===== src/rtl/sobel_filter.sv =====
// Three-stage Sobel gradient magnitude with thresholded edge flag.
// Frame-border windows are blanked, and syncs are delayed to match the data path.
module sobel_filter #(
   parameter int WIDTH  = 10,
   parameter int HEIGHT = 5
) (
   input  logic        clk,
   input  logic        rst,
   input  logic [7:0]  pixel_in1,
   input  logic [7:0]  pixel_in2,
   input  logic [7:0]  pixel_in3,
   input  logic [7:0]  pixel_in4,
   input  logic [7:0]  pixel_in5,
   input  logic [7:0]  pixel_in6,
   input  logic [7:0]  pixel_in7,
   input  logic [7:0]  pixel_in8,
   input  logic [7:0]  pixel_in9,
   input  logic        hsync_in,
   input  logic        vsync_in,
   input  logic        de_in,
   input  logic [10:0] threshold,
   output logic [7:0]  pixel_out,
   output logic        edge_out,
   output logic        hsync_out,
   output logic        vsync_out,
   output logic        de_out
);

   localparam int CW = (WIDTH > 1) ? $clog2(WIDTH) : 1;
   localparam int RW = (HEIGHT > 1) ? $clog2(HEIGHT) : 1;
   localparam logic [CW-1:0] COL_LAST = CW'(WIDTH - 1);
   localparam logic [RW-1:0] ROW_LAST = RW'(HEIGHT - 1);

   logic [CW-1:0] col;
   logic [RW-1:0] row;

   logic [10:0]        gx_pos, gx_neg, gy_pos, gy_neg;
   logic signed [10:0] gx0, gy0;
   logic               border0;

   logic signed [10:0] gx1, gy1;
   logic               hs1, vs1, de1, bd1;

   logic [9:0]         abs_gx, abs_gy;
   logic [9:0]         ax2, ay2;
   logic               hs2, vs2, de2, bd2;

   logic [10:0]        mag;
   logic               blank;

   // The centre pixel p5 has zero weight in both kernels.
   assign gx_pos = {3'b0, pixel_in3} + {2'b0, pixel_in6, 1'b0} + {3'b0, pixel_in9};
   assign gx_neg = {3'b0, pixel_in1} + {2'b0, pixel_in4, 1'b0} + {3'b0, pixel_in7};
   assign gy_pos = {3'b0, pixel_in7} + {2'b0, pixel_in8, 1'b0} + {3'b0, pixel_in9};
   assign gy_neg = {3'b0, pixel_in1} + {2'b0, pixel_in2, 1'b0} + {3'b0, pixel_in3};
   assign gx0    = signed'(gx_pos - gx_neg);
   assign gy0    = signed'(gy_pos - gy_neg);

   // A window that arrives together with vsync sits at col 0, row 0.
   assign border0 = de_in & (vsync_in | (col == '0) | (col == COL_LAST) |
                             (row == '0) | (row == ROW_LAST));

   always_ff @(posedge clk or negedge rst) begin
      if (!rst) begin
         col <= '0;
         row <= '0;
      end else if (vsync_in) begin
         col <= '0;
         row <= '0;
      end else if (de_in) begin
         if (col == COL_LAST) begin
            col <= '0;
            row <= (row == ROW_LAST) ? '0 : row + 1'b1;
         end else begin
            col <= col + 1'b1;
         end
      end
   end

   always_ff @(posedge clk or negedge rst) begin
      if (!rst) begin
         gx1 <= '0;
         gy1 <= '0;
         hs1 <= 1'b0;
         vs1 <= 1'b0;
         de1 <= 1'b0;
         bd1 <= 1'b0;
      end else begin
         gx1 <= gx0;
         gy1 <= gy0;
         hs1 <= hsync_in;
         vs1 <= vsync_in;
         de1 <= de_in;
         bd1 <= border0;
      end
   end

   // |G| never exceeds 1020, so the low ten bits of the two's complement suffice.
   assign abs_gx = gx1[10] ? 10'(~gx1[9:0] + 10'd1) : gx1[9:0];
   assign abs_gy = gy1[10] ? 10'(~gy1[9:0] + 10'd1) : gy1[9:0];

   always_ff @(posedge clk or negedge rst) begin
      if (!rst) begin
         ax2 <= '0;
         ay2 <= '0;
         hs2 <= 1'b0;
         vs2 <= 1'b0;
         de2 <= 1'b0;
         bd2 <= 1'b0;
      end else begin
         ax2 <= abs_gx;
         ay2 <= abs_gy;
         hs2 <= hs1;
         vs2 <= vs1;
         de2 <= de1;
         bd2 <= bd1;
      end
   end

   assign mag   = {1'b0, ax2} + {1'b0, ay2};
   assign blank = ~de2 | bd2;

   always_ff @(posedge clk or negedge rst) begin
      if (!rst) begin
         pixel_out <= '0;
         edge_out  <= 1'b0;
         hsync_out <= 1'b0;
         vsync_out <= 1'b0;
         de_out    <= 1'b0;
      end else begin
         pixel_out <= blank ? 8'd0 : ((|mag[10:8]) ? 8'hFF : mag[7:0]);
         edge_out  <= ~blank & (mag >= threshold);
         hsync_out <= hs2;
         vsync_out <= vs2;
         de_out    <= de2;
      end
   end

endmodule


===== config.mk =====
export PLATFORM = asap7
export DESIGN_NAME = sobel_filter
export DESIGN_NICKNAME = d
export VERILOG_FILES = /design/src/rtl/sobel_filter.sv
export SDC_FILE = /design/constraint.sdc
export NUM_CORES = 1
export LEC_CHECK = 0
export ABC_AREA = 1
export ABC_CLOCK_PERIOD_IN_PS = 600
export BUFFER_PORTS_ARGS = -buffer_cell BUFx2_ASAP7_75t_R
export CAP_MARGIN = 20
export CORE_ASPECT_RATIO = 0.9
export CORE_UTILIZATION = 58
export CORNER = TC
export CTS_CLUSTER_SIZE = 25
export DETAILED_ROUTE_END_ITERATION = 12
export HOLD_SLACK_MARGIN = 8.0
export PLACE_DENSITY = 0.83
export SLEW_MARGIN = 20
export SYNTH_ARGS = -nofsm -noshare
export SYNTH_HDL_FRONTEND = slang
export SYNTH_SLANG_ARGS = --single-unit

===== constraint.sdc =====
# times in ps, capacitances in fF
create_clock -name clk -period 600 [get_ports clk]
set_clock_uncertainty 15 [all_clocks]
set_input_delay 120 -clock clk [delete_from_list [all_inputs] [get_ports clk]]
set_output_delay 120 -clock clk [all_outputs]
set_load 0.5 [all_outputs]

==> qor.yml <==
outcome: "finished clean"
regArea_um2: 25.4
multi_input_area_um2: 44.6
cts_resized: 0
drt_drc_violations_left: 0
drive_gt1_share_pct: 30.5
synthFlopType: "DFFASRHQNx1"
holdWs_ps: 29.8
grt_pass1_vias: 4900
ys_warn_count: 1
clockBufferDepth: 2
synth_adder_area_share_pct: 17.2
synth_comb_area_leader: "adder cells"
wirelength_um: 1050
finalSetupViolations: 0
ys_seq_area_share_pct: 32.8
seqPwrFrac_pct: 23.6
fin_crit_ps: 548
p_comb_share_pct: 69.6
yosysUniqueCellTypes: 33
wl_m2_um: 323
fin_nets: 902
switchingPower_uw: 480
relSlewSlack_pct: 43.7
cap_violations: 0
endpoint_kind: "flip-flop"
htree_levels: 3
report.final.slew_viol_count: 0
fp.dieH_um: 13.0
post-dp-hpwl_um: 1000
vias_per_cell: 5.55
fin_area_um2: 91.4
n_fill_cell: 622
max_freq_ghz: 1.83
hold_viol: 0
antenna_cells: 0
synth-async-reset-ratio_pct: 100
die_w_um: 14.2
num_io_pins: 100
cts_buffers: 9
worstSetupPathType: "in -> reg"
synthesis.area_um2: 77.5
finalCritPeriodShare_pct: 91.3
clock_power_share_pct: 6.8
synth_seq_cells: 67
numPortBuffers: 91
m4_wirelength_um: 107
synthCells: 574
syn_avg_cell_area_um2: 0.135
p_leak_nw: 52.3
pre_cts_slack_ps: -11.1
cts-root-buf: "BUFx4"
vdd_drop_max_mv: 3.46
internal-power_uw: 638
power.density_mw_per_mm2: 12200
hold_class: "reg -> reg"
synth_compound_area_share_pct: 15.1
die_area_um2: 184
drt_iter0_markers: 65
grt_start_max_net_pins: 44
tightest_slew_ps: 180
area_growth_pct: 17.9
place.gp.congestion: 0.570
drt_pre_antenna_iters: 3
wl_per_cell_um: 1.26
vias: 4617
wl_m3_um: 583
start_util_pct: 59.1
finalWorstSetupSlack_ps: 52.4
fin_setup_tns_ps: 0
hold_buffers: 0
synthSimpleGateAreaFrac_pct: 13.2
overflow: 0
placementRows: 40
start_kind: "input port"
ant_nets: 0
tritoncts: "done"
insertion_delay_ps: 61
cts.sinks: 67
grt_pass1_wl_um: 1950
cp_data_arrival_time_ps: 574
place_area_um2: 90.1
swShare_pct: 42.9
rsz0062_at_grt: "false"
core-area_um2: 131
synth_xor_xnor_area_share_pct: 12.1
track_usage_pct: 7.93
critPathRequiredTime_ps: 626
cts_setup_buffers: 0
cts.reportedPaths.clkPinSlew_ps: 19
crit_fanout: 3
-- layer usage --
metal / track usage (%) / vias to the layer above / share of wire [%]
M2: 15.2 / 2515 / 31
M3: 17.8 / 221 / 56
M1: - / 1850 / -
M5: 2.52 / 0 / 3.3
M6: 0 / 0 / 0
M4: 3.31 / 31 / 10
M7: 0 / - / 0
-- critical path, stage by stage --
cell and delay, ps:
BUFx2 15, INVx1 17, FAx1 49, INVx1 19
FAx1 73, FAx1 108, XOR2x2 56, AND2x2 20
AO21x1 24, NAND2x1 9, AO22x1 27, XOR2x2 33
-- Yosys cell counts, drive strengths merged, types with 4 or more instances --
master	instances	area share [%]
INV	162	9.2
DFFASRHQN	67	33
FA	64	17
NOR2	45	5.2
XOR2	44	9.1
AO21	27	3.2
AOI21	27	4.1
NAND2	26	2.9
OA21	22	2.9
OAI21	21	3.2
AND2	17	2.2
XNOR2	14	3.0
AND3	6	0.68
NAND3	5	1.0
OR2	5	0.60
AO22	4	0.68
BUF	4	0.40
OR3	4	0.45
-- power groups by stage --
stage / sequential, mW / clock, mW / combinational (mW)
6_report: 0.264 / 0.0759 / 0.779
5_1_grt: 0.268 / 0.0819 / 0.821
4_1_cts: 0.264 / 0.0777 / 0.784
3_5_place_dp: 0.268 / 0 / 0.784
3_3_place_gp: 0.266 / 0 / 0.769
2_1_floorplan: 0.258 / 0 / 0.706
-- layout by cell type (no fill, tap or decap), types with 21 or more instances in the layout --
cell type,netlist,layout
INVx1,159,159
BUFx2,3,94
DFFASRHQNx1,67,67
TIEHIx1,1,67
FAx1,64,64
XOR2x2,44,44
NOR2x1,43,43
AOI21x1,27,27
NAND2x1,26,26
OA21x2,22,22
OAI21x1,21,21
-- area by class of cell --
type | count | share of cell area (%)
clock buffer | 13 | 1.44
tap | 80 | 2.55
timing repair buffer | 103 | 8.41
multi-input combinational | 340 | 48.8
inverter | 162 | 7.80
sequential | 67 | 27.8
tie | 67 | 3.21
-- through the flow --
step / util, % / std cells / total power, mW
floorplan: - / 640 / 0.964
detailed placement: 68.7 / 819 / 1.05
global route: 69.7 / 832 / 1.17
global placement: 68.7 / 819 / 1.04
CTS: 69.7 / 832 / 1.13
finish: 69.7 / 832 / 1.12
-- worst paths after layout --
kind | endpoint | cells past startpoint | from | slack (ps)
setup reg to reg | edge_out | 12 | ax2[1] | 217
max in group asynchronous | gy1[9] | 2 | rst | 380
hold / removal | bd2 | 1 | bd1 | 30
setup / recovery | gy1[9] | 12 | pixel_in9[5] | 52
min in group asynchronous | vsync_out | 1 | rst | 71
hold reg to reg | bd2 | 1 | bd1 | 30
-- state kept, by name (all words and copies together) (netlist names), 3 cells and up --
name / cells
ay2: 10
col: 4
row: 3
ax2: 9
gy1: 11
pixel_out: 8
gx1: 10
-- logic make-up (layout without fill, tap and decap cells) --
family | after synthesis | in the layout
buffers and inverters | 166 | 278
other | 1 | 67
xor gates and xnor gates | 58 | 58
and+or+nand+nor | 109 | 109
AOI/OAI and AO/OA | 107 | 107
DFF | 67 | 67
adders and majority gates | 66 | 66
Power figures use the tool's default switching activity.
